**config.mk**
```make
export PLATFORM = ihp-sg13g2
export DESIGN_NAME = nk_iter_negator
export DESIGN_NICKNAME = d
export VERILOG_FILES = /design/src/rtl/nk_iter_negator.sv
export SDC_FILE = /design/constraint.sdc
export NUM_CORES = 1
export LEC_CHECK = 0
export ABC_AREA = 1
export BUFFER_PORTS_ARGS = -buffer_cell sg13g2_buf_2
export CELL_PAD_IN_SITES_DETAIL_PLACEMENT = 0
export CELL_PAD_IN_SITES_GLOBAL_PLACEMENT = 1
export CORE_UTILIZATION = 45
export CTS_CLUSTER_SIZE = 5
export DETAILED_ROUTE_END_ITERATION = 7
export PLACE_DENSITY_LB_ADDON = 0.1
export SLEW_MARGIN = 0
export SYNTH_ARGS = -nofsm -noshare
export SYNTH_HDL_FRONTEND = slang
export SYNTH_SLANG_ARGS = --single-unit
export TNS_END_PERCENT = 20
```
**constraint.sdc**
```tcl
create_clock -name clock -period 0.9 [get_ports clock]
set_input_delay 0.045 -clock clock [delete_from_list [all_inputs] [get_ports clock]]
set_output_delay 0.045 -clock clock [all_outputs]
set_load 0.05 [all_outputs]
```
**src/rtl/nk_iter_negator.sv**
```systemverilog
// nk_iter_negator
//   Iterative negator for an N-bit pattern, K bits per clock over N/K steps.
//   Produces z = (~x + 1) mod 2^N for both two's complement (mode=0) and
//   excess-2^(N-1) (mode=1) operands; only the overflow rule differs by mode.
//
// Ports
//   clock   in   1   all state updates on posedge
//   reset_  in   1   asynchronous active-low reset
//   soc     in   1   start of conversion, honoured only while eoc==1
//   mode    in   1   0 = two's complement, 1 = excess-2^(N-1); sampled with x
//   x       in   N   operand, sampled on the accepting edge
//   eoc     out  1   1 = idle with result valid, 0 = busy
//   z       out  N   negated pattern (registered, updated only on completion)
//   ow      out  1   overflow of the last completed operation (registered)
//
// States
//   state | meaning
//   S0    | idle, eoc=1, waiting for soc
//   S1    | busy, one K-bit digit negated per clock, N/K clocks
//   S2    | publish z/ow, raise eoc, return to S0
module nk_iter_negator #(
  parameter int N = 16,
  parameter int K = 4
) (
  input  logic         clock,
  input  logic         reset_,
  input  logic         soc,
  input  logic         mode,
  input  logic [N-1:0] x,
  output logic         eoc,
  output logic [N-1:0] z,
  output logic         ow
);

  localparam int NSTEP = N / K;
  localparam int CW    = $clog2(NSTEP) + 1;

  generate
    if (N < 2 || K < 1 || K > N || (N % K) != 0) begin : g_bad_param
      $error("nk_iter_negator: illegal N/K combination");
    end
  endgenerate

  typedef enum logic [1:0] {S0, S1, S2} star_t;

  star_t         star;
  logic [N-1:0]  xreg;
  logic          xmsb;
  logic          mode_reg;
  logic          carry;
  logic [N-1:0]  acc;
  logic [CW-1:0] count;

  // One digit of ~x + 1: invert the low K bits and add the ripple carry.
  logic [K:0]    step_sum;
  // New digit enters at the top of ACC; concatenation avoids a zero-width
  // slice when K == N.
  logic [N+K-1:0] acc_cat;

  assign step_sum = {1'b0, ~xreg[K-1:0]} + {{K{1'b0}}, carry};
  assign acc_cat  = {step_sum[K-1:0], acc};

  always_ff @(posedge clock or negedge reset_) begin
    if (!reset_) begin
      star     <= S0;
      xreg     <= '0;
      xmsb     <= 1'b0;
      mode_reg <= 1'b0;
      carry    <= 1'b0;
      acc      <= '0;
      count    <= '0;
      eoc      <= 1'b1;
      z        <= '0;
      ow       <= 1'b0;
    end else begin
      case (star)
        S0: begin
          if (soc) begin
            xreg     <= x;
            xmsb     <= x[N-1];
            mode_reg <= mode;
            carry    <= 1'b1;
            count    <= CW'(NSTEP);
            eoc      <= 1'b0;
            star     <= S1;
          end
        end
        S1: begin
          acc   <= acc_cat[N+K-1:K];
          xreg  <= xreg >> K;
          // Carry out of the final digit is dropped: result wraps mod 2^N.
          carry <= step_sum[K];
          count <= count - CW'(1);
          if (count == CW'(1)) star <= S2;
        end
        S2: begin
          z    <= acc;
          // c2 overflows only for 100..0; excess only for 000..0.
          ow   <= mode_reg ? (~xmsb & ~acc[N-1]) : (xmsb & acc[N-1]);
          eoc  <= 1'b1;
          star <= S0;
        end
        default: star <= S0;
      endcase
    end
  end

endmodule
```
**ihp-sg13g2_excerpts/config.mk**
```make
# Some lines of ihp-sg13g2/config.mk
# A value set with ?= is a default, which the design's own settings replace.
export DONT_USE_CELLS += \
sg13g2_lgcp_1 \
sg13g2_sighold \
sg13g2_slgcp_1 \
sg13g2_dfrbp_2
export MIN_ROUTING_LAYER    ?= Metal2
export MAX_ROUTING_LAYER    ?= Metal5
```
**ihp-sg13g2_excerpts/tech.lef**
```lef
# Some lines of ihp-sg13g2/lef/sg13g2_tech.lef
LAYER Metal1
  TYPE ROUTING ;
  DIRECTION HORIZONTAL ;
  PITCH 0.42 ;
  WIDTH 0.16 ;
END Metal1
LAYER Metal2
  TYPE ROUTING ;
  DIRECTION VERTICAL ;
  PITCH 0.48 ;
  WIDTH 0.20 ;
END Metal2
LAYER Metal3
  TYPE ROUTING ;
  DIRECTION HORIZONTAL ;
  PITCH 0.42 ;
  WIDTH 0.20 ;
END Metal3
LAYER Metal4
  TYPE ROUTING ;
  DIRECTION VERTICAL ;
  PITCH 0.48 ;
  WIDTH 0.20 ;
END Metal4
LAYER Metal5
  TYPE ROUTING ;
  DIRECTION HORIZONTAL ;
  PITCH 0.42 ;
  WIDTH 0.20 ;
END Metal5
# Some lines of ihp-sg13g2/lef/sg13g2_stdcell.lef
SITE CoreSite
  CLASS CORE ;
  SIZE 0.48 BY 3.78 ;
END CoreSite
```
**ihp-sg13g2_excerpts/setRC.tcl**
```tcl
# Some lines of ihp-sg13g2/setRC.tcl
# Resistance in kohm and capacitance in pF, per um of wire. Final timing uses extracted values instead.
set_layer_rc -layer Metal2 -resistance 2.53519E-03 -capacitance 1.69121E-04
set_layer_rc -layer Metal3 -resistance 1.54329E-03 -capacitance 1.82832E-04
set_layer_rc -layer Metal4 -resistance 6.31424E-04 -capacitance 1.66454E-04
set_layer_rc -layer Metal5 -resistance 6.84051E-04 -capacitance 8.57431E-05
set_wire_rc -signal -resistance 2.07259E-03 -capacitance 1.73072E-04
set_wire_rc -clock -resistance 2.48603E-03 -capacitance 1.44812E-04
```
**ihp-sg13g2_excerpts/cells.lib**
```liberty
/* Parts of the Liberty data used for synthesis and timing (excerpt, values as in the source).
   Cells: for some kinds of gate, the type with the most total area after synthesis of run 1. Some
   cells of the worst setup path after layout of run 1 are included. Delay tables are given for some
   arcs of that path. Where several tables fit an arc's edges, the slowest sets its delay; tables
   that set no delay on this path are left out. Further tables are examples, with their first few
   index points only. Other cells, attributes and tables are omitted. */
/* ihp-sg13g2/lib/sg13g2_stdcell_typ_1p20V_25C.lib */
library (sg13g2_stdcell_typ_1p20V_25C) {
  delay_model : table_lookup;
  capacitive_load_unit (1,pf);
  leakage_power_unit : "1pW";
  time_unit : "1ns";
  voltage_unit : "1V";
  nom_temperature : 25;
  nom_voltage : 1.2;
  operating_conditions (sg13g2_stdcell_typ_1p20V_25C) {
    process : 1;
    temperature : 25;
    voltage : 1.2;
  }
  power_lut_template (POWER_7x7ds1) {
    variable_1 : input_transition_time;
    variable_2 : total_output_net_capacitance;
  }
  lu_table_template (TIMING_DELAY_7x7ds1) {
    variable_1 : input_net_transition;
    variable_2 : total_output_net_capacitance;
  }
  power_lut_template (passive_POWER_7x1ds1) {
    variable_1 : input_transition_time;
  }
  cell (sg13g2_a21oi_1) {
    area : 9.072;
    cell_leakage_power : 114.477;
    pin (Y) {
      direction : "output";
      function : "!((A1*A2)+B1)";
    }
    pin (A1) {
      direction : "input";
      capacitance : 0.00301392;
    }
    pin (A2) {
      direction : "input";
      capacitance : 0.00304949;
    }
    pin (B1) {
      direction : "input";
      capacitance : 0.00287829;
    }
  }
  cell (sg13g2_dfrbpq_1) {
    area : 48.9888;
    cell_leakage_power : 510.516;
    pin (Q) {
      direction : "output";
      function : "IQ";
    }
    pin (CLK) {
      direction : "input";
      capacitance : 0.00276968;
      internal_power () {
        rise_power (passive_POWER_7x1ds1) {
          index_1 ("0.0186, 0.0966");
          values ( \
            "0.0110468, 0.0106605" \
          );
        }
      }
    }
    pin (D) {
      direction : "input";
      capacitance : 0.00141962;
    }
    pin (RESET_B) {
      direction : "input";
      capacitance : 0.00508666;
    }
    ff (IQ,IQN) {
      clear : "RESET_B'";
      clocked_on : "CLK";
      next_state : "D";
    }
  }
  cell (sg13g2_dfrbpq_2) {
    area : 50.8032;
    pin (Q) {
      direction : "output";
      function : "IQ";
      timing () {
        related_pin : "CLK";
        timing_sense : non_unate;
        timing_type : rising_edge;
        cell_fall (TIMING_DELAY_7x7ds1) {
          index_1 ("0.0186, 0.0966, 0.174, 0.3294, 0.6408, 1.263, 2.5074");
          index_2 ("0.001, 0.0468, 0.078, 0.1296, 0.216, 0.36, 0.6");
          values ( \
            "0.166796, 0.229169, 0.264228, 0.321604, 0.417295, 0.576601, 0.841756", \
            "0.204373, 0.266674, 0.301771, 0.359087, 0.454836, 0.614001, 0.879566", \
            "0.229688, 0.291984, 0.327085, 0.384473, 0.480137, 0.639458, 0.904642", \
            "0.266348, 0.328652, 0.363775, 0.42114, 0.516847, 0.676008, 0.941281", \
            "0.317347, 0.379652, 0.414753, 0.472102, 0.567793, 0.727, 0.992259", \
            "0.386113, 0.448498, 0.483598, 0.540978, 0.636648, 0.795895, 1.06114", \
            "0.47277, 0.535037, 0.570129, 0.627507, 0.723248, 0.882508, 1.14765" \
          );
        }
      }
    }
    pin (CLK) {
      direction : "input";
      capacitance : 0.00277906;
    }
    pin (D) {
      direction : "input";
      capacitance : 0.00142328;
    }
    pin (RESET_B) {
      direction : "input";
      capacitance : 0.00513072;
    }
    ff (IQ,IQN) {
      clear : "RESET_B'";
      clocked_on : "CLK";
      next_state : "D";
    }
  }
  cell (sg13g2_nand2_1) {
    area : 7.2576;
    cell_leakage_power : 81.2456;
    pin (Y) {
      direction : "output";
      function : "!(A*B)";
      internal_power () {
        related_pin : "B";
        rise_power (POWER_7x7ds1) {
          index_1 ("0.0186, 0.0966, 0.174");
          index_2 ("0.001, 0.0234");
          values ( \
            "0.00191815, 0.00206323", \
            "0.00176814, 0.00192937", \
            "0.00188254, 0.00186873" \
          );
        }
      }
    }
    pin (A) {
      direction : "input";
      capacitance : 0.00288593;
    }
    pin (B) {
      direction : "input";
      capacitance : 0.00297812;
    }
  }
  cell (sg13g2_o21ai_1) {
    area : 9.072;
    pin (Y) {
      direction : "output";
      function : "!((A1+A2)*B1)";
      timing () {
        related_pin : "B1";
        timing_sense : negative_unate;
        timing_type : combinational;
        when : "(!A1 * A2)";
        cell_fall (TIMING_DELAY_7x7ds1) {
          index_1 ("0.0186, 0.0966, 0.174, 0.3294, 0.6408, 1.263, 2.5074");
          index_2 ("0.001, 0.0234, 0.039, 0.0648, 0.108, 0.18, 0.3");
          values ( \
            "0.0305325, 0.125421, 0.189685, 0.295857, 0.473533, 0.769475, 1.2627", \
            "0.0513187, 0.164905, 0.230136, 0.336448, 0.514298, 0.81075, 1.30396", \
            "0.0623565, 0.198658, 0.268314, 0.376429, 0.554242, 0.850408, 1.34397", \
            "0.0764785, 0.250706, 0.332275, 0.450627, 0.633447, 0.929889, 1.42266", \
            "0.0946925, 0.325776, 0.429484, 0.57201, 0.778373, 1.08925, 1.58432", \
            "0.116567, 0.429012, 0.565673, 0.750947, 1.00547, 1.36629, 1.89842", \
            "0.139551, 0.558188, 0.747135, 0.995308, 1.33004, 1.78661, 2.42144" \
          );
        }
      }
    }
    pin (A1) {
      direction : "input";
      capacitance : 0.00337155;
    }
    pin (A2) {
      direction : "input";
      capacitance : 0.0033406;
    }
    pin (B1) {
      direction : "input";
      capacitance : 0.00320963;
    }
  }
}
```
After elaboration in Yosys (flattened, before gate mapping):

Cells that the tools add are included.
W data, S select, Z words.

* add/subtract/negate cells: 2
* equality and inequality tests: 5
* mux-type cells: 12
* reduce and logical (&&, ||, !) cells: 7
* bitwise logic cells: 5

Operators by type and width (number)
* $pmux W16 S2: 1
* $mux W16: 1
* $reduce_and A2 Y1: 4
* $pmux W3 S2: 1
* $add A4 B1 Y5: 1
* $mux W2: 2
* $ne A2 B2 Y1 const B: 2
* $not A4 Y4: 1
* $pmux W1 S2: 2
* $pmux W2 S2: 1
* $reduce_bool A2 Y1: 2
* $eq A3 B1 Y1 const B: 1
* $mux W1: 3
* $mux W3: 1
* $sub A3 B1 Y3 const B: 1
* $and A1 B1 Y1: 2
* $eq A2 B1 Y1 const B: 1
* $eq A2 B2 Y1 const B: 1
* $logic_not A2 Y1: 1
* $not A1 Y1: 2

* word-level logic and storage cells: 41
* bits in registers: 58
* output and inout bits: 18
* input port bits: 20

Longest topological paths before layout:

Gate-level depths: netlist of run 1.

* depth in word-level cells: 3
* mapped depth: 7
* mapped depth without buffers: 6

Worst setup path after synthesis of run 1:

OpenSTA, ideal clock, no wires.

* path kind: register to register
* start point: reg star[0]
* end point: reg count[2]
* arrival: 0.630 ns
* slack: 0.150 ns
* stages on the path, launching flop included: 7
* clock period less this slack: 0.750 ns
* library setup time: 0.121 ns
* path buffers: 1
* data required time: 0.779 ns
* cell sequence: dfrbpq_1 > o21ai_1 > buf_4 > inv_4 > nand2_1 > a21oi_1 > nand2b_1

* longest elaborated chain between the ends: 3
* elaborated cells between the ends (all ways): 6
* classes of those cells: eq/ne (2); mux (1); reduce/logical (3)

Ends and longest elaborated chain
* start: declaration: RTL line 46 `star_t star;`
* start signal: assignment: RTL line 65 `star <= S0;`
* start signal: assignment: RTL line 85 `star <= S1;`
* start signal: assignment: RTL line 94 `if (count == CW'(1)) star <= S2;`
* $eq A2 B1 Y1 / $logic_not A2 Y1 (equally long branches): RTL line 76 `case (star)`
* $reduce_bool A2 Y1 (no line) / $ne A2 B2 Y1 (equally long branches)
* $reduce_and A2 Y1 (no line)
* end signal: assignment: RTL line 83 `count <= CW'(NSTEP);`
* end signal: assignment: RTL line 93 `count <= count - CW'(1);`
* end: declaration: RTL line 52 `logic [CW-1:0] count;`

Parallel ways exist; a longest one is shown, timed or not.
A chain may end at the register's enable or synchronous reset.

Final worst setup path of run 1:

* start point: reg star[1]
* end point: reg count[2]

The elaborated chain is that of the path after synthesis.

Cells and area after synthesis of run 1, for the excerpt's cell types:

Cells by type
* dfrbpq_1: number 58, area 2841.4 µm²
* nand2_1: number 37, area 268.5 µm²
* a21oi_1: number 29, area 263.1 µm²
* o21ai_1: number 28, area 254.0 µm²
* types not in the excerpt (16): number 94, area 805.1 µm²
* total: number 246, area 4432.1 µm²

Slew, load and delay along the final worst setup path of run 1:

With extracted wires. A load is pins plus wire; the timer also models wire resistance, so a delay can differ from the table's value at that load.

* path kind: register to register
* clock arrival at the launching flip-flop: 0.3279 ns

Arc by arc
* dfrbpq_2: timing arc CLK->Q, transitions rise->fall, wire delay to the input 0.0000 ns, input slew 0.0318 ns, load capacitance 0.0198 pF, cell delay 0.1987 ns
* inv_4: timing arc A->Y, transitions fall->rise, wire delay to the input 0.0003 ns, input slew 0.0430 ns, load capacitance 0.0227 pF, cell delay 0.0390 ns
* o21ai_1: timing arc B1->Y, transitions rise->fall, wire delay to the input 0.0003 ns, input slew 0.0335 ns, load capacitance 0.0101 pF, cell delay 0.0746 ns
* buf_8: timing arc A->X, transitions fall->fall, wire delay to the input 0.0001 ns, input slew 0.0766 ns, load capacitance 0.0450 pF, cell delay 0.1061 ns
* inv_4: timing arc A->Y, transitions fall->rise, wire delay to the input 0.0005 ns, input slew 0.0328 ns, load capacitance 0.0301 pF, cell delay 0.0419 ns
* nand2_1: timing arc A->Y, transitions rise->fall, wire delay to the input 0.0003 ns, input slew 0.0390 ns, load capacitance 0.0123 pF, cell delay 0.0861 ns
* a21oi_1: timing arc A1->Y, transitions fall->rise, wire delay to the input 0.0001 ns, input slew 0.0821 ns, load capacitance 0.0061 pF, cell delay 0.0991 ns
* nand2b_1: timing arc B->Y, transitions rise->fall, wire delay to the input 0.0001 ns, input slew 0.0773 ns, load capacitance 0.0034 pF, cell delay 0.0665 ns

* arrival: 1.0415 ns
* data required time: 1.1109 ns
* slack: 0.0694 ns

==> results of run 1 <==
## final cells by class
class	instances	area share, %
sequential	58	49.2
clock inverter	6	0.565
inverter	37	3.77
timing repair buffer	91	17.9
clock buffer	17	6.78
multi-input combinational	140	21.8
## cell families after synthesis
group | after synthesis
AO/OA/AOI/OAI | 70
buffers and inverters | 48
flip-flops | 58
multiplexers | 5
AND/OR/NAND/NOR | 65
## worst max-delay path by stage
stage	slack (ns)	end	depth (start not counted)
CTS	0.0005	xreg[10]	5
finish	0.07	count[2]	7
global route	0.001	xreg[12]	6
detailed placement	-0.006	xreg[4]	5
floorplan	0.15	count[2]	6
global placement	0.02	xreg[5]	5
## through the flow
step | total power, mW | cells | TNS (ns) | hold WS, ns
after detailed placement | 8.72 | 308 | -0.00783 | 0.213
after global routing | 11.5 | 349 | 0 | 0.0169
after CTS | 10.9 | 349 | 0 | 0.0412
after global placement | 8.66 | 308 | 0 | 0.209
after floorplan | 7.71 | 246 | 0 | 0.142
final | 10.9 | 349 | 0 | 0.0480
## placed cells by master, fill, tap and decap left out, drive strengths merged
cell type,Yosys,routed
nand3,2,2
nor2,21,21
and2,1,1
a21oi,29,29
nand2b,1,1
a22oi,13,13
nor3,2,2
dfrbpq,58,58
buf,11,90
inv,37,43
mux2,5,5
nand2,38,38
dlygate4sd3,0,18
o21ai,28,28
## metal layers
| metal | share of wire, % | track usage (%) | vias to the layer above | wire (um) |
|---|---|---|---|---|
| Metal1 | - | - | 1055 | - |
| Metal2 | 56 | 15.9 | 826 | 4130 |
| Metal3 | 43 | 9.30 | 19 | 3160 |
| Metal4 | 1.2 | 0.0261 | 0 | 89 |
| Metal5 | 0 | 0 | - | 0 |
## power groups by stage
| stage | Combinational, mW | Clock, mW | Sequential [mW] |
|---|---|---|---|
| 2_1_floorplan | 1.59 | 0 | 6.12 |
| 3_3_place_gp | 3.06 | 0 | 5.61 |
| 3_5_place_dp | 3.10 | 0 | 5.62 |
| 4_1_cts | 3.18 | 2.15 | 5.59 |
| 5_1_grt | 3.58 | 2.28 | 5.68 |
| 6_report | 3.24 | 2.10 | 5.59 |
## timing repair
action | in CTS | in global routing
setup buffers | 0 | 1
hold buffers | 18 | 0
pin swaps | 0 | 2
setup endpoints to repair | 7 | 16
hold endpoints to repair | 19 | 0
gates resized for setup | 2 | 10
==> reports/summary.log, run 1 <==
[status] status finished with violations
[status] violations in the final reports max-fanout violations
[timing] final count of negative-setup-slack endpoints 0
[route] routed wire length 7380 um
[yosys] list of most frequent post-synthesis cells dfrbpq_1, nand2_1, inv_1
[yosys] dominant combinational cell family by area after synthesis compound AO/OA/AOI/OAI gates
[route] Via-to-Cell Ratio 5.44
[worst_setup_path] startpoint of the most critical register-to-register path star[1]
[cts] maximum number of buffers from clock root to sink 2
[cts] count of clock tree sinks 58
[layout] share of the core filled with cells in the final layout 61.9%
[route] DRC violation count after routing 0
[worst_setup_path] CP dominant cell by count inv_4
[timing] relative slew slack 92.5%
[cts] clock latency on the worst-skew pair 0.33 ns
[worst_setup_path] CP bufs+invs 3
[cts] clock tree from TritonCTS done
[global_route] via count of the first global-routing pass 1968
[worst_setup_path] library cell contributing the largest single delay on the critical path dfrbpq_2
[placed_design] Final HPWL DP 5330 um
[worst_setup_path] worst setup path category reg2reg
[layout] final std cell area, no fill 0.00578 mm2
[placed_design] Placed Area 0.00501 mm2
[pwr] power per cell area 1890 mW/mm2
[timing] time the worst path needs with I/O delays and setup 0.831 ns
[yosys] share of synthesized area occupied by flip-flops and latches 64.1%
[timing] number of max-fanout violations in the final report 1
[layout] layout cell share with drive strength beyond 1 24.1%
[worst_setup_path] critical path startpoint star[1]
[route] DR vias 1900
[floorplan] overall die height 134 um
[yosys] count of mapped cells out of synthesis 246
[yosys] average instance area after synthesis 18.0 um2
[global_route] number of antenna violations at the first check in global routing 0
[yosys] xor and xnor area share after synthesis 0%
[global_route] global-route total usage across every layer 6.12%
[floorplan] Die W 134 um
[route] Pre-Repair DR Iteration Count 4
[floorplan] count of standard-cell rows 25
[worst_setup_path] worst reg2reg endpoint count[2]
[placed_design] gpl congestion 0.467
[cts] CTS buffer count 17
[floorplan] starting density of the core 47.4%
[timing] Slew Viols, Final 0
[yosys] dominant cell by count in the synthesized netlist dfrbpq_1
[pwr] part of the power in combinational logic 29.6%
[yosys] compound-cell area share of the yosys netlist 14.8%
[timing] Final period util 92.3%
[layout] flip-flop and latch area 0.00284 mm2
[route] number of DRC markers in iteration 0 116
[floorplan] area of the core region 0.00934 mm2
[worst_setup_path] family with the most delay on the worst path flip-flops
[yosys] main area contributors after synthesis dfrbpq_1, nand2_1, a21oi_1
[worst_setup_path] Critical Path Source Type register
[yosys] area of the mapped netlist 0.00443 mm2
[layout] Area growth, synth to finish 30.5%
[layout] Ant. Diodes 0
[yosys] top cell type's share of synthesized area 64.1%
[cts] depth of the CTS H-tree 4
[worst_hold_path] worst min-delay path class in2async
[worst_setup_path] delay of the slowest critical-path stage 0.20 ns
[yosys] Synthesized Nets 266
[job] Max Cap Violations 0
[pwr] Clk network pwr share 19.2%
[worst_setup_path] critical-path maximum fanout 8
[layout] fin nets 365
[timing] Final WS setup 0.0694 ns
[floorplan] die outline area 0.0180 mm2
[floorplan] Top Ports 38
[pwr] net load switching power 3.11 mW
[cts] cell at the root of the clock tree buf_4
[worst_setup_path] required time of the critical path 1.11 ns
[placed_design] dpl ws -0.00610 ns
[global_route] global-route congestion overflow total 0
[pwr] switching part of the total 28.4%
[pwr] part of the power in registers 51.2%
[global_route] wire length of the first global-routing pass 11700 um
[worst_setup_path] internal reg-to-reg setup slack 0.07 ns
[timing] unrepaired setup endpoints after global routing no
[placed_design] Port Buffers 37
[route] post-DR wirelength/cell 21.1 um
[timing] transition time at the pin with the least slew margin 0.189 ns
[timing] maximum clock frequency 1.20 GHz
[timing] total count of hold-check failures in the final report 0
[cts] clock slew at reported path FFs 0.03 ns
[worst_setup_path] CP arrival 1.04 ns
[yosys] warning count from the yosys run 1
[yosys] prevailing post-synth register cell dfrbpq_1
[worst_setup_path] crit-path cells inv_4 > o21ai_1 > buf_8 > inv_4 > nand2_1 > a21oi_1 > nand2b_1
[worst_setup_path] type of element capturing the critical path register
[pwr] static leakage 266 nW
[global_route] maximum number of pins on one net before global-route repair 17
[yosys] multiplexer area fraction after synthesis 2.05%
[pwr] internal power consumption 7.81 mW
[layout] largest registers ranked by flip-flop count acc (16), xreg (16), z (16)
[yosys] flip-flop and latch count after synthesis 58
[route] Antenna Nets Post-Route 0
[layout] multi-input logic area 0.00126 mm2
[timing] Max Clock Skew 0.00376 ns
[floorplan] number of well-tap cells placed 0
[yosys] post-synthesis cell type count 20
[pwr] largest vdd supply drop 17600 uV
[layout] filler instances 473
[yosys] library cell with the largest summed area after synthesis dfrbpq_1
[yosys] post-synthesis share of cell area spent on and, or, nand and nor gates 11.3%
[worst_setup_path] Worst Reg2Reg Path Length in Cells 7
Power figures use the tool's default switching activity.
==> run 2: changes to the inputs <==
==> constraint.sdc (replaced) <==
create_clock -name clock -period 0.9 [get_ports clock]
set_input_delay 0.225 -clock clock [delete_from_list [all_inputs] [get_ports clock]]
set_output_delay 0.225 -clock clock [all_outputs]
set_load 0.05 [all_outputs]
==> run 2 against run 1 <==
The run still ends with max-fanout violations unresolved. Via count fell by 2.9%. Clock power hardly changed. Register-to-register slack barely moved. Critical path depth shrank 5. Final cell count is 4.6% lower. Routed wire length down 3.2%. Core utilization increased by 1.1 points. Power rose by 6.2%. Non-clock buffer count fell by 16. Combinational power is 18% higher. First-iteration DRC count decreased by 41%. Highest routed layer unchanged.
==> reports/summary.log, run 2 (synthesis gave the netlist of run 1 again) <==
[route] post-DR wirelength/cell 21.4 um
[layout] layout cell share with drive strength beyond 1 28.5%
[placed_design] Placed Area 0.00513 mm2
[layout] Ant. Diodes 0
[worst_hold_path] worst min-delay path class in2reg
[global_route] global-route total usage across every layer 6.04%
[cts] depth of the CTS H-tree 4
[global_route] maximum number of pins on one net before global-route repair 17
[route] Metal3 wire length 3170 um
[timing] total count of hold-check failures in the final report 0
[route] total length of routed Metal4 wires 32 um
[worst_setup_path] CP arrival 0.63 ns
[route] number of DRC markers in iteration 0 69
[layout] number of cells in the finished layout apart from fillers 333
[cts] clock latency on the worst-skew pair 0.33 ns
[pwr] power per cell area 1970 mW/mm2
[route] routed length on Metal2 3940 um
[timing] maximum clock frequency 1.17 GHz
[pwr] static leakage 269 nW
[timing] unrepaired setup endpoints after global routing yes
[timing] relative slew slack 92.3%
[route] DR vias 1845
[layout] filler instances 459
[layout] final std cell area, no fill 0.00588 mm2
[floorplan] Top Ports 38
[timing] aggregate negative setup slack 0 ns
[placed_design] Final HPWL DP 5200 um
[placed_design] gpl congestion 0.467
[worst_setup_path] critical-path maximum fanout 2
[route] Antenna Nets Post-Route 0
[cts] clock tree from TritonCTS done
[floorplan] die outline area 0.0180 mm2
[timing] number of max-fanout violations in the final report 1
[layout] most frequent cells in the layout dfrbpq_1, buf_8, inv_1
[floorplan] area of the core region 0.00934 mm2
[placed_design] number of cells after detailed placement 306
[global_route] wire length of the first global-routing pass 11700 um
[route] DRC violation count after routing 0
[worst_setup_path] type of element capturing the critical path output port
[status] violations in the final reports max-fanout violations
[floorplan] starting density of the core 47.4%
[cts] cell at the root of the clock tree buf_4
[cts] CTS buffer count 17
[worst_setup_path] required time of the critical path 0.67 ns
[floorplan] number of well-tap cells placed 0
[floorplan] overall die height 134 um
[worst_setup_path] worst setup path category reg2out
[cts] Hold Buf Count CTS 0
[timing] Final period util 94.8%
[cts] maximum number of buffers from clock root to sink 2
[timing] Slew Viols, Final 0
[global_route] number of antenna violations at the first check in global routing 0
[timing] Max Clock Skew 0.00214 ns
[layout] fin nets 349
[cts] clock slew at reported path FFs 0.03 ns
[worst_setup_path] Critical Path Source Type register
[status] status finished with violations
[pwr] largest vdd supply drop 33400 uV
[layout] Area growth, synth to finish 32.7%
[floorplan] count of standard-cell rows 25
[global_route] via count of the first global-routing pass 1985
[timing] time the worst path needs with I/O delays and setup 0.853 ns
[route] Via-to-Cell Ratio 5.54
[job] Max Cap Violations 0
[layout] largest registers ranked by flip-flop count acc (16), xreg (16), z (16)
[global_route] global-route congestion overflow total 0
[route] Pre-Repair DR Iteration Count 4
[worst_setup_path] library cell contributing the largest single delay on the critical path dfrbpq_1
[cts] count of clock tree sinks 58
[worst_setup_path] crit-path cells inv_2 > buf_8
[timing] final count of negative-setup-slack endpoints 0
[placed_design] Port Buffers 37
[route] Top Layer Used Metal4
[route] routed wire length 7140 um
[worst_setup_path] delay of the slowest critical-path stage 0.18 ns
[timing] transition time at the pin with the least slew margin 0.194 ns
[floorplan] Die W 134 um
==> run 2: changes by cell type in the layout (fill, tap and decap cells not counted), sizes merged <==
cell	before	now
dlygate4sd3	18	0
buf	90	92
==> run 2: cell type report <==
cell class,instances,area [um2],area share (%)
Sequential cell,58,2860,48.6
Clock inverter,6,32.7,0.555
Multi-Input combinational cell,140,1260,21.5
Clock buffer,17,392,6.66
Timing Repair Buffer,75,1110,18.9
Inverter,37,220,3.73
==> run 2: worst paths after layout <==
path	start	endpoint	slack (ns)	depth (start not counted)
max	eoc	eoc	0.05	2
min	x[13]	xreg[13]	0.06	3
max reg2reg	star[1]	xreg[10]	0.06	6
min reg2reg	acc[14]	acc[14]	0.28	2
max in group asynchronous	reset_	xreg[3]	0.48	2
min in group asynchronous	reset_	xreg[10]	0.16	1
==> run 2: worst max-delay path: cells and delay by family, from the launching register on <==
family | cells | cell delay (ns)
flops | 1 | 0.18
buf+inv | 2 | 0.13
==> run 2: repair_timing <==
item,in CTS,in global routing
pin swaps,0,1
hold endpoints to repair,0,0
setup buffers,0,4
endpoints found under the setup margin,8,36
resized for setup,11,41
==> run 2: power by group <==
group,switching (mW),internal [mW],total (mW)
logic,2.01,1.80,3.81
registers,0.457,5.24,5.70
clock network,0.737,1.36,2.09
total,3.20,8.39,11.6
==> run 2: metrics by stage <==
stage	power [mW]	worst slack, ns	utilization, %	hold slack, ns
floorplan	7.71	0.150	-	0.268
global placement	8.79	0.0423	54.9	0.277
detailed placement	8.85	0.0183	54.9	0.280
CTS	11.1	0.0000302	60.2	0.0512
global route	12.3	-0.00914	63.0	0.0389
finish	11.6	0.0466	63.0	0.0632
==> run 2: layer usage <==
layer   up-vias  track usage (%)
Metal5        -                0
Metal2      810             15.1
Metal3       10             9.66
Metal4        0                0
Metal1     1025                -
==> run 3: changes to the inputs <==
--- a/config.mk
+++ b/config.mk
@@ -5,11 +5,10 @@
 export SDC_FILE = /design/constraint.sdc
 export NUM_CORES = 1
 export LEC_CHECK = 0
-export ABC_AREA = 1
 export BUFFER_PORTS_ARGS = -buffer_cell sg13g2_buf_2
 export CELL_PAD_IN_SITES_DETAIL_PLACEMENT = 0
 export CELL_PAD_IN_SITES_GLOBAL_PLACEMENT = 1
-export CORE_UTILIZATION = 45
+export CORE_UTILIZATION = 47
 export CTS_CLUSTER_SIZE = 5
 export DETAILED_ROUTE_END_ITERATION = 7
 export PLACE_DENSITY_LB_ADDON = 0.1
==> run 3 against run 2 <==
Via count down 5.2%. Clock power about the same. Combinational power down 7.3%. Hold slack better by 0.036 ns. Critical path depth up 1. Die area down 1.8%. Core utilization up 1.3 points. Sequential power down 1%. First-iteration DRC count up 5.8%. Non-clock buffer count down 5. Largest power group unchanged. Synthesized area up 1.8%. The flow still finishes with violations (max-fanout violations).
==> reports/summary.log, run 3 <==
[placed_design] Final HPWL DP 5510 um
[yosys] dominant cell by count in the synthesized netlist dfrbpq_1
[worst_hold_path] Min-Delay Path Depth 2
[cts] depth of the CTS H-tree 4
[route] total length of routed Metal4 wires 61 um
[timing] hold_ws 0.0994 ns
[global_route] wire length of the first global-routing pass 11800 um
[route] routed length on Metal2 4270 um
[layout] largest registers ranked by flip-flop count acc (16), xreg (16), z (16)
[yosys] flip-flop and latch count after synthesis 58
[timing] number of max-fanout violations in the final report 1
[timing] total count of hold-check failures in the final report 0
[floorplan] number of well-tap cells placed 0
[pwr] part of the power in combinational logic 31.4%
[worst_setup_path] crit-path cells buf_2 > nor3_1 > mux2_1
[timing] Max Clock Skew 0.00908 ns
[route] Pre-Repair DR Iteration Count 4
[global_route] global-route congestion overflow total 0
[worst_setup_path] delay of the slowest critical-path stage 0.21 ns
[yosys] main area contributors after synthesis dfrbpq_1, mux2_1, o21ai_1
[layout] number of cells in the finished layout apart from fillers 293
[floorplan] Die W 133 um
[route] Via-to-Cell Ratio 5.97
[worst_setup_path] worst setup path category reg2reg
[yosys] share of synthesized area occupied by flip-flops and latches 62.9%
[layout] Area growth, synth to finish 31.0%
[worst_setup_path] startpoint of the most critical register-to-register path star[1]
[layout] share of the core filled with cells in the final layout 64.2%
[route] Metal3 wire length 3030 um
[cts] count of clock tree sinks 58
[global_route] maximum number of pins on one net before global-route repair 17
[yosys] list of most frequent post-synthesis cells dfrbpq_1, o21ai_1, nand2_1
[floorplan] count of standard-cell rows 25
[cts] CTS buffer count 17
[global_route] via count of the first global-routing pass 1829
[yosys] post-synthesis cell type count 23
[status] violations in the final reports max-fanout violations
[floorplan] overall die height 133 um
[floorplan] die outline area 0.0177 mm2
[worst_setup_path] type of element capturing the critical path register
[cts] clock slew at reported path FFs 0.03 ns
[layout] layout cell share with drive strength beyond 1 35.2%
[cts] maximum number of buffers from clock root to sink 2
[placed_design] number of cells after detailed placement 268
[worst_setup_path] worst reg2reg endpoint mode_reg
[pwr] internal power consumption 8.42 mW
[timing] time the worst path needs with I/O delays and setup 0.876 ns
[layout] most frequent standard cell in the layout excluding fill and tap cells dfrbpq_1
[timing] relative slew slack 91.9%
[yosys] area of the mapped netlist 0.00451 mm2
[timing] transition time at the pin with the least slew margin 0.203 ns
[timing] Slew Viols, Final 0
[yosys] prevailing post-synth register cell dfrbpq_1
[yosys] warning count from the yosys run 1
[yosys] count of mapped cells out of synthesis 211
[worst_hold_path] worst min-delay path class in2reg
[worst_setup_path] CP bufs+invs 1
[pwr] net load switching power 2.84 mW
[worst_setup_path] family with the most delay on the worst path flip-flops
[worst_setup_path] Worst Reg2Reg Path Length in Cells 3
[layout] Ant. Diodes 0
[yosys] Synthesized Nets 231
[route] post-DR wirelength/cell 25.1 um
[cts] clock tree from TritonCTS done
[worst_hold_path] hold-critical path endpoint mode_reg
[route] DR vias 1749
[global_route] global-route total usage across every layer 6.21%
[timing] final count of negative-setup-slack endpoints 0
[yosys] average instance area after synthesis 21.4 um2
[worst_setup_path] internal reg-to-reg setup slack 0.02 ns
[yosys] library cell with the largest summed area after synthesis dfrbpq_1
[pwr] power per cell area 1900 mW/mm2
[pwr] part of the power in registers 50.0%
[worst_setup_path] library cell contributing the largest single delay on the critical path dfrbpq_1
[route] Antenna Nets Post-Route 0
[timing] unrepaired setup endpoints after global routing yes
[pwr] Clk network pwr share 18.6%
[worst_setup_path] CP arrival 1.09 ns
[global_route] number of antenna violations at the first check in global routing 0
[timing] maximum clock frequency 1.14 GHz
[placed_design] gpl congestion 0.474
[placed_design] Port Buffers 37
[cts] cell at the root of the clock tree buf_4
[pwr] largest vdd supply drop 16000 uV
[floorplan] Top Ports 38
[status] status finished with violations
[worst_hold_path] hold path startpoint mode
[worst_setup_path] Critical Path Source Type register
[worst_setup_path] required time of the critical path 1.11 ns
[worst_setup_path] critical-path maximum fanout 7
[job] Max Cap Violations 0
[route] routed wire length 7360 um
[yosys] top cell type's share of synthesized area 62.9%
[route] DRC violation count after routing 0
[route] number of DRC markers in iteration 0 73
[floorplan] starting density of the core 49.0%
[timing] Final period util 97.3%
[pwr] switching part of the total 25.2%
[pwr] static leakage 260 nW
[layout] fin nets 309
[cts] clock latency on the worst-skew pair 0.33 ns
[floorplan] area of the core region 0.00921 mm2
[layout] most frequent cells in the layout dfrbpq_1, buf_8, o21ai_1
[run 3: logic make-up after synthesis]
group                  Yosys count  synth area share, %
AND/OR/NAND/NOR                 52                 9.49
flip-flops                      58                 62.9
XOR/XNOR                         3                0.965
buffers and inverters           20                 4.46
multiplexers                    28                 11.7
AO/OA/AOI/OAI                   50                 10.4
[run 3: worst register-to-register path, stage by stage, from the launching register on]
cell and delay, ns:
dfrbpq_1 0.21, buf_2 0.14, nor3_1 0.21, mux2_1 0.21
[run 3: final cells by class]
type                       instances  area, um2
inverter                           9       50.8
clock inverter                     6       32.7
timing repair buffer              70       1090
clock buffer                      17        392
multi-input combinational        133       1490
sequential                        58       2860
fill                             446       3290
[run 3: what timing repair did]
action	4_1_cts	5_1_grt
setup buffers	0	2
hold buffers	0	0
resized for setup	19	35
endpoints found under the setup margin	22	32
cloned	0	0
[run 3: how the worst max path moves through the flow]
| stage | slack [ns] | to | depth (start not counted) | start |
|---|---|---|---|---|
| 2_1_floorplan | 0.03 | acc[6] | 4 | star[0] |
| 3_3_place_gp | 0.05 | xreg[5] | 6 | soc |
| 3_5_place_dp | -0.007 | xreg[1] | 5 | star[0] |
| 4_1_cts | -0.003 | eoc | 2 | eoc |
| 5_1_grt | -0.03 | z[1] | 1 | z[1] |
| 6_report | 0.02 | mode_reg | 3 | star[1] |
[run 3: metrics by stage]
step / instance area, um2 / setup slack, ns / setup TNS [ns] / total power, mW
after floorplan: 4510 / 0.0347 / 0 / 7.64
after global placement: 5160 / 0.0501 / 0 / 8.44
after detailed placement: 5160 / -0.00724 / -0.0117 / 8.56
after CTS: 5680 / -0.00260 / -0.00260 / 10.8
after global routing: 5910 / -0.0293 / -0.160 / 11.8
final: 5910 / 0.0239 / 0 / 11.3
[run 3: metal layers]
layer   track usage [%]  vias to the layer above  share of wire (%)
Metal4                0                        0               0.83
Metal2             16.2                      788                 58
Metal1                -                      937                  -
Metal5                0                        -                  0
Metal3             9.47                       24                 41
[run 3: power groups by stage]
| stage | Sequential [mW] | Clock [mW] | Combinational, mW |
|---|---|---|---|
| 2_1_floorplan | 5.97 | 0 | 1.67 |
| 5_1_grt | 5.74 | 2.24 | 3.80 |
| 3_3_place_gp | 5.52 | 0 | 2.91 |
| 6_report | 5.63 | 2.10 | 3.53 |
| 3_5_place_dp | 5.56 | 0 | 3.00 |
| 4_1_cts | 5.55 | 2.13 | 3.17 |
